==> src/rtl/paicore_pkg.sv <==
// Shared types and defaults for the PAICORE receive-path session controller.
package paicore_pkg;

  localparam int CNT_W_DEF  = 32;
  localparam int IDLE_W_DEF = 32;

  typedef enum logic [2:0] {
    ST_IDLE  = 3'd0,
    ST_RECV  = 3'd1,
    ST_FLUSH = 3'd2,
    ST_DRAIN = 3'd3,
    ST_DONE  = 3'd4
  } state_t;

endpackage

==> src/rtl/paicore_idle_timer.sv <==
// Clearable, saturating idle counter; expired flags the cycle whose increment
// would reach max(limit,1), so the caller can act on that same edge.
module paicore_idle_timer #(
  parameter int IDLE_W = 32
) (
  input  logic              clk,
  input  logic              rst,
  input  logic              en,
  input  logic              kick,
  input  logic              clr,
  input  logic [IDLE_W-1:0] limit,
  output logic              expired
);

  localparam logic [IDLE_W-1:0] ONE = IDLE_W'(1);

  logic [IDLE_W-1:0] cnt;
  logic [IDLE_W-1:0] lim_eff;
  logic [IDLE_W-1:0] lim_m1;

  assign lim_eff = (limit == '0) ? ONE : limit;
  assign lim_m1  = lim_eff - ONE;
  assign expired = en && !kick && (cnt >= lim_m1);

  always_ff @(posedge clk or posedge rst) begin
    if (rst) begin
      cnt <= '0;
    end else if (clr || kick) begin
      cnt <= '0;
    end else if (en && (cnt != '1)) begin
      cnt <= cnt + ONE;
    end
  end

endmodule

==> src/rtl/paicore_recv_ctrl.sv <==
// Receive-session controller: opens the window on start, closes it once the chip
// goes quiet, waits for transport flush and padding drain, then pulses o_done.
module paicore_recv_ctrl
  import paicore_pkg::*;
#(
  parameter int CNT_W  = CNT_W_DEF,
  parameter int IDLE_W = IDLE_W_DEF
) (
  input  logic              clk,
  input  logic              rst,
  input  logic              i_start,
  input  logic              i_abort,
  input  logic [CNT_W-1:0]  i_frame_num_max,
  input  logic [IDLE_W-1:0] i_timeout,
  input  logic              i_chip_busy,
  input  logic              i_snn_out_hsked,
  input  logic              i_read_hsked,
  input  logic              i_rx_done,
  output logic              o_rx_rcving,
  output logic              o_recv_busy,
  output logic              o_recv_done,
  output logic              o_done,
  output logic              o_err,
  output logic [CNT_W-1:0]  o_rx_cnt,
  output logic [CNT_W-1:0]  o_wr_cnt
);

  localparam logic [CNT_W-1:0] CNT_ONE = CNT_W'(1);

  state_t           state, state_nx;
  logic             active;
  logic             snn_cnt, rd_cnt, wr_ovf;
  logic [CNT_W-1:0] wr_nx;
  logic             tmr_en, tmr_kick, tmr_clr, tmr_exp;
  logic             wd_err;

  assign active  = (state != ST_IDLE);
  assign snn_cnt = active && i_snn_out_hsked;
  assign rd_cnt  = active && i_read_hsked;
  assign wr_nx   = (rd_cnt && (o_wr_cnt != '1)) ? o_wr_cnt + CNT_ONE : o_wr_cnt;
  assign wr_ovf  = rd_cnt && (o_wr_cnt >= i_frame_num_max);

  // One timer serves as the RECV quiet detector and the FLUSH/DRAIN watchdog
  assign tmr_en   = (state == ST_RECV) || (state == ST_FLUSH) || (state == ST_DRAIN);
  assign tmr_kick = (state == ST_RECV) ? (i_chip_busy || i_snn_out_hsked) : i_read_hsked;
  assign tmr_clr  = !tmr_en || ((state == ST_RECV) && tmr_exp);

  paicore_idle_timer #(.IDLE_W(IDLE_W)) u_idle_timer (
    .clk     (clk),
    .rst     (rst),
    .en      (tmr_en),
    .kick    (tmr_kick),
    .clr     (tmr_clr),
    .limit   (i_timeout),
    .expired (tmr_exp)
  );

  always_ff @(posedge clk or posedge rst) begin
    if (rst) state <= ST_IDLE;
    else     state <= state_nx;
  end

  always_comb begin
    state_nx = state;
    wd_err   = 1'b0;
    case (state)
      ST_IDLE:  if (i_start) state_nx = ST_RECV;
      ST_RECV:  if (tmr_exp) state_nx = ST_FLUSH;
      ST_FLUSH: begin
        if (i_rx_done) begin
          state_nx = ST_DRAIN;
        end else if (tmr_exp) begin
          state_nx = ST_DONE;
          wd_err   = 1'b1;
        end
      end
      ST_DRAIN: begin
        if (wr_nx == i_frame_num_max) begin
          state_nx = ST_DONE;
        end else if (tmr_exp) begin
          state_nx = ST_DONE;
          wd_err   = 1'b1;
        end
      end
      ST_DONE:  state_nx = ST_IDLE;
      default:  state_nx = ST_IDLE;
    endcase
    // Abort overrides every other transition out of an active state
    if (i_abort && active) begin
      state_nx = ST_IDLE;
      wd_err   = 1'b0;
    end
  end

  always_ff @(posedge clk or posedge rst) begin
    if (rst) begin
      o_rx_rcving <= 1'b0;
      o_recv_busy <= 1'b0;
      o_recv_done <= 1'b0;
      o_done      <= 1'b0;
    end else begin
      o_rx_rcving <= (state_nx == ST_RECV) || (state_nx == ST_FLUSH);
      o_recv_busy <= (state_nx == ST_RECV) || (state_nx == ST_FLUSH) || (state_nx == ST_DRAIN);
      o_recv_done <= (state_nx == ST_FLUSH);
      o_done      <= (state_nx == ST_DONE);
    end
  end

  always_ff @(posedge clk or posedge rst) begin
    if (rst) begin
      o_rx_cnt <= '0;
      o_wr_cnt <= '0;
      o_err    <= 1'b0;
    end else if ((state == ST_IDLE) && i_start) begin
      o_rx_cnt <= '0;
      o_wr_cnt <= '0;
      o_err    <= 1'b0;
    end else begin
      if (snn_cnt && (o_rx_cnt != '1)) o_rx_cnt <= o_rx_cnt + CNT_ONE;
      o_wr_cnt <= wr_nx;
      if (wr_ovf || wd_err) o_err <= 1'b1;
    end
  end

endmodule

==> config.mk <==
export PLATFORM = asap7
export DESIGN_NAME = paicore_recv_ctrl
export DESIGN_NICKNAME = d
export VERILOG_FILES = /design/src/rtl/paicore_pkg.sv /design/src/rtl/paicore_idle_timer.sv /design/src/rtl/paicore_recv_ctrl.sv
export SDC_FILE = /design/constraint.sdc
export NUM_CORES = 1
export LEC_CHECK = 0
export ABC_AREA = 1
export BUFFER_PORTS_ARGS = -buffer_cell BUFx2_ASAP7_75t_R
export CELL_PAD_IN_SITES_DETAIL_PLACEMENT = 0
export CELL_PAD_IN_SITES_GLOBAL_PLACEMENT = 2
export CORE_AREA = 1 1 23.6 23.8
export CORNER = TC
export CTS_BUF_LIST = BUFx16f_ASAP7_75t_R
export CTS_CLUSTER_SIZE = 28
export DETAILED_ROUTE_END_ITERATION = 8
export DIE_AREA = 0 0 24.6 24.8
export PLACE_DENSITY = 0.7
export SLEW_MARGIN = 25
export SYNTH_ARGS = -nofsm -noshare
export SYNTH_HDL_FRONTEND = slang
export SYNTH_SLANG_ARGS = --single-unit
==> constraint.sdc <==
# times in ps, capacitances in fF
create_clock -name clk -period 860 [get_ports clk]
set_clock_uncertainty 10 [all_clocks]
set_input_delay 172 -clock clk [delete_from_list [all_inputs] [get_ports clk]]
set_output_delay 172 -clock clk [all_outputs]
set_load 2 [all_outputs]
# Yosys cells after proc, flatten, opt, wreduce, memory -nomap -nowiden
# Index checks and enable logic that the tools add are counted.
# op_classes
multipliers	0
magnitude_cmp	2
addsub	4
reduce_logical	27
bitwise_logic	0
shifts	0
n_mux	22
n_div	0
n_eq_ne	11
# ops
operator	n
32-bit two-way mux	7
32-bit by 1-bit adder with 32-bit output (second input constant)	3
32-bit != test (second input constant)	3
32-bit greater-or-equal comparator	2
32-bit == test	1
32-bit logical NOT	1
32-bit by 1-bit subtractor with 32-bit output (second input constant)	1
3-bit two-way mux	6
3-bit by 2-bit == test with 1-bit output (second input constant)	4
3-bit one-hot mux with 4 select lines	1
1-bit logical AND	11
1-bit logical OR	8
1-bit two-way mux	7
3-bit by 1-bit == test with 1-bit output (second input constant)	2
2-bit nonzero test	3
3-bit == test (second input constant)	1
3-bit logical NOT	1
3-bit nonzero test	1
1-bit logical NOT	2
1-bit one-hot mux with 2 select lines	1
# word_totals
mem_bits_ro	0
latchBits	0
register_bits	104
out_inout_bits	69
ram_bits	0
n_memories	0
in_bits	72
wordCells	75

# Logic depth before layout (Yosys ltp)
# logic_depth
depth_word	12
ltp_mapped	24
mapped_depth_nobuf	21

# Modules after synthesis
# From an unflattened synthesis, not the netlist that was laid out.
# hier_totals
hier_cells	1401
area_unflattened_um2	165.046
# by_module_without_submodules
module	seq_area_each_um2	n_inst	area_per_inst_um2	cells_per_inst
paicore_recv_ctrl	26.915	1	101.725	856
paicore_idle_timer	12.131	1	63.321	545

# Worst setup path before layout
# OpenSTA, ideal clock, no wires.
# synth_path
path_kind	input port to flip-flop
start	in i_timeout[25]
end	reg u_idle_timer.cnt[0]
n_path_buf	3
t_arrival_ps	655.7
setup_slack_ps	185.8
setup_ps	8.6
required_ps	841.4
stages	22
cell_sequence	BUFx6f > NOR2x2 > NAND2x2 > NOR2x2 > NAND2x2 > OAI21x1 > BUFx6f > NOR2x2 > XOR2x2 > XOR2x1 > AOI21x1 > INVx1 > NOR2x1 > NAND2x1 > NAND2x1 > OAI21x1 > AOI21x1 > NAND2x2 > NAND2x2 > NOR2x2 > BUFx6f > AO21x2
# synth_via
elab_chain_len	9
word_cells_on_any_way	10
cone_classes	add/sub: 1; order compare: 1; mux: 2; reduce/logical: 6
# synth_lines
element	line	text
start, declared	paicore_recv_ctrl.sv:14	input logic [IDLE_W-1:0] i_timeout,
32-bit logical NOT	paicore_idle_timer.sv:21	assign lim_eff = (limit == '0) ? ONE : limit;
32-bit two-way mux *	paicore_idle_timer.sv:21	
32-bit by 1-bit subtractor with 32-bit output *	paicore_idle_timer.sv:22	assign lim_m1 = lim_eff - ONE;
32-bit greater-or-equal comparator *	paicore_idle_timer.sv:23	assign expired = en && !kick && (cnt >= lim_m1);
1-bit logical AND *	paicore_idle_timer.sv:23	
1-bit logical AND *	paicore_recv_ctrl.sv:46	assign tmr_clr = !tmr_en || ((state == ST_RECV) && tmr_exp);
1-bit logical OR *	paicore_recv_ctrl.sv:46	
1-bit logical OR *	paicore_idle_timer.sv:28	end else if (clr || kick) begin
32-bit two-way mux or 2-bit nonzero test (tied branches)	n/a	
end signal, assigned	paicore_idle_timer.sv:31	cnt <= cnt + ONE;
end, declared	paicore_idle_timer.sv:17	logic [IDLE_W-1:0] cnt;
# Every way passes the cells marked *; elsewhere a longest branch is shown, timed or not.
# A chain may end at the register's enable or synchronous reset.

# Worst setup path in the final report
# layout_path
start	in i_timeout[10]
end	reg u_idle_timer.cnt[5]
# The elaborated chain is that of the path after synthesis.

==> results by group <==
Floorplan
  – Num ports: 141
  – Die width: roughly 25 um
  – Die Ht: roughly 25 um
  – Die area: 610 sq um
  – Initial Util: 0.295
  – Core Area: 512 sq um
  – Row count: 84

Logic synthesis
  – Most numerous cell in the Yosys netlist: INVx1
  – Yosys top cell by area: DFFASRHQNx1
  – #FFs+latches synth: 103
  – Post-Syn Area: 151 sq um
  – Ys Warns: 1
  – Syn Inst Count: about 1300
  – Syn Area/Cell: 0.120 sq um
  – Share of the synthesized area in the top cell type: 0.259
  – Register area share after synthesis: 0.259
  – Post-synth cell types: 43
  – Top_reg_cell synth: DFFASRHQNx1
  – Top cells by count, synth: INVx1, NOR2x1, NAND2x1, DFFASRHQNx1, OAI21x1
  – Async S/R FF share, synth: 1.00
  – Largest cells by area after synthesis: DFFASRHQNx1, NOR2x1, NAND2x1

Clock network
  – Post-CTS resize count: 0
  – Sink Count: just over 100
  – H-tree lvl count: 3
  – Max clock buf depth: 2
  – Root buffer cell: BUFx16f
  – Total CTS buffers: 9
  – TritonCTS clock tree: done
  – CTS Hold Bufs: 0
  – CTS clk-pin slew, worst paths: 14 ps
  – Skew-Pair Late Insertion Delay: about 53 ps
  – Post-CTS Setup Repair Bufs: 0

Placed design
  – Final HPWL DP: 3040 um
  – Pre-CTS setup slack: 117 ps
  – DP Area: 168 sq um
  – GPL Wtd Cong: 0.548
  – Port bufs: 140

Critical path
  – CP Max Fanout: 24
  – CP Capture Type: flop
  – Crit path kind: primary input to flop
  – Setup crit start kind: primary input
  – Crit path arrival time: ~710 ps
  – CP required: 881 ps

Run status
  – Status: complete, no violations

Hold path
  – HP Class: flop to flop

Global routing
  – Grt total ovfl: 0
  – Total GRT Usage: 0.0727
  – Global-route wire length before repair: 5650 um
  – Largest net degree at the start of global routing: 66
  – Vias in the first global route: 10400

Power
  – P_leak: 126 nW
  – Switching share of power: 0.448
  – Gate power share: 0.438
  – Cell area power density: approximately 2700 nW/um^2
  – Clock power share: 0.299
  – P_int: about 0.00026 W
  – Maximum vdd drop: ~1.2 mV
  – Seq pwr share: 0.263
  – Psw: about 0.00021 W

Routing
  – Antenna Nets Post-Route: 0
  – M4 WL: 188 um
  – DRC viols: 0
  – Pre-Repair DR Iteration Count: 4
  – DR WL M3: 1860 um
  – M2 wire length: about 1500 um
  – Vias: 11100
  – First DRT Iteration DRCs: 174
  – Routed WL per cell: about 2.2 um
  – DRT Wirelength: around 3600 um
  – Vias per cell: around 6.7

Job
  – Maxcap violations: 0

Cells and area
  – Final core occ: 0.338
  – Share of post-route cells with drive strength above 1: 0.245
  – Ant diodes: 0
  – Storage cell area: about 39 sq um
  – P&R area growth vs syn: 14.6%
  – Filler instances: 2642
  – Final instance area: 173 sq um
  – NumNets Final: 1563
  – Multi-input logic area: 99.6 sq um

Timing
  – Max Transition Viols Final: 0
  – Fmax: approximately 1500 MHz
  – Hold Slack: about 50 ps
  – Unrepaired setup endpoints after global routing: false
  – Fin crit period: 684 ps
  – Crit share post-route: 0.795
  – # setup viols final: 0
  – Slew headroom: 0.388
  – Tightest Pin Transition: 196 ps
  – Setup WS post-layout: 176 ps
  – Final Hold Fails: 0
  – Setup_tns: 0 ps
critical path: stages:
cell and delay (ps):
BUFx2 25, NOR2x1 25, NAND2x1 14, NOR2x1 23, NAND2x2 21, OAI21x1 65
NOR2x2 44, NAND2x2 26, NOR2x1 20, OAI21x1 16, AOI21x1 16, AOI21x1 16
NOR2x1 12, NOR2x1 21, NOR2x1 15, NOR2x1 14, AOI21x1 26, NAND2x2 21
NAND2x2 30, INVx4 38, AND3x1 34
final cells by class:
type,instances,area share
multi-input cells,912,0.576
flip-flops and latches,103,0.226
repair buffers,146,0.0644
inverters,216,0.0555
well taps,168,0.0283
tie cells,103,0.0260
clock buffers,9,0.0167
clock inverters,7,0.00750
logic make-up (layout without fill, tap and decap cells):
group | after synthesis | in the layout | share of synthesized area
xor+xnor | 77 | 77 | 0.0819
buf+inv | 246 | 378 | 0.0810
flops | 103 | 103 | 0.259
other cells | 1 | 103 | 0.000290
simple gates | 556 | 556 | 0.367
fa+ha+maj | 7 | 7 | 0.00609
compound gates | 272 | 272 | 0.205
power groups by stage:
| stage | Sequential (W) | Clock [W] | Combinational, W |
|---|---|---|---|
| finish | 0.000122 | 0.000139 | 0.000204 |
| global route | 0.000124 | 0.000146 | 0.000216 |
| CTS | 0.000123 | 0.000142 | 0.000206 |
| detailed placement | 0.000124 | 0 | 0.000206 |
| global placement | 0.000125 | 0 | 0.000205 |
| floorplan | 0.000120 | 0 | 0.000174 |
worst paths after layout:
| check | startpoint | to | slack [ps] | cells after the start |
|---|---|---|---|---|
| worst min-delay path | o_rx_cnt[31] | o_rx_cnt[31] | 49 | 1 |
| min in group asynchronous | rst | u_idle_timer.cnt[5] | 127 | 2 |
| max in group asynchronous | rst | o_rx_cnt[9] | 526 | 5 |
| worst min register to register | o_rx_cnt[31] | o_rx_cnt[31] | 49 | 1 |
| worst max register to register | o_wr_cnt[0] | o_rx_rcving | 226 | 17 |
| worst max-delay path | i_timeout[10] | u_idle_timer.cnt[5] | 176 | 21 |
registers in the layout, indices dropped and copies added, names as in the netlist:
signal and cells:
o_recv_busy 1, u_idle_timer.cnt 32, state 2, o_rx_rcving 1, o_done 1, o_recv_done 1, o_err 1, o_wr_cnt 32
o_rx_cnt 32
per-stage QoR:
step	total power [W]	cells
floorplan	0.000293	1364
global placement	0.000330	1646
detailed placement	0.000330	1646
CTS	0.000471	1662
global route	0.000486	1664
finish	0.000465	1664
routing by layer:
| metal | share of wire | track usage | vias up |
|---|---|---|---|
| M3 | 0.51 | 0.156 | 378 |
| M4 | 0.052 | 0.0160 | 88 |
| M2 | 0.41 | 0.163 | 6235 |
| M5 | 0.026 | 0.0157 | 0 |
| M1 | - | - | 4402 |
| M7 | 0 | 0 | - |
| M6 | 0 | 0 | 0 |
cells in the final DEF (no fill, tap or decap), drive strengths merged, types with 7 or more instances in the layout:
cell       count
INV          220
XOR2          69
OR3           20
AND3          68
AOI211         7
AND2          38
NOR3          26
OAI21         88
AND4          12
NAND2        154
AOI21         82
BUF          155
OA21          24
MAJ            7
XNOR2          8
DFFASRHQN    103
OA211          9
TIEHI        103
NOR2         188
NAND3         34
AO21          50
(Power assumes the default switching activity.)
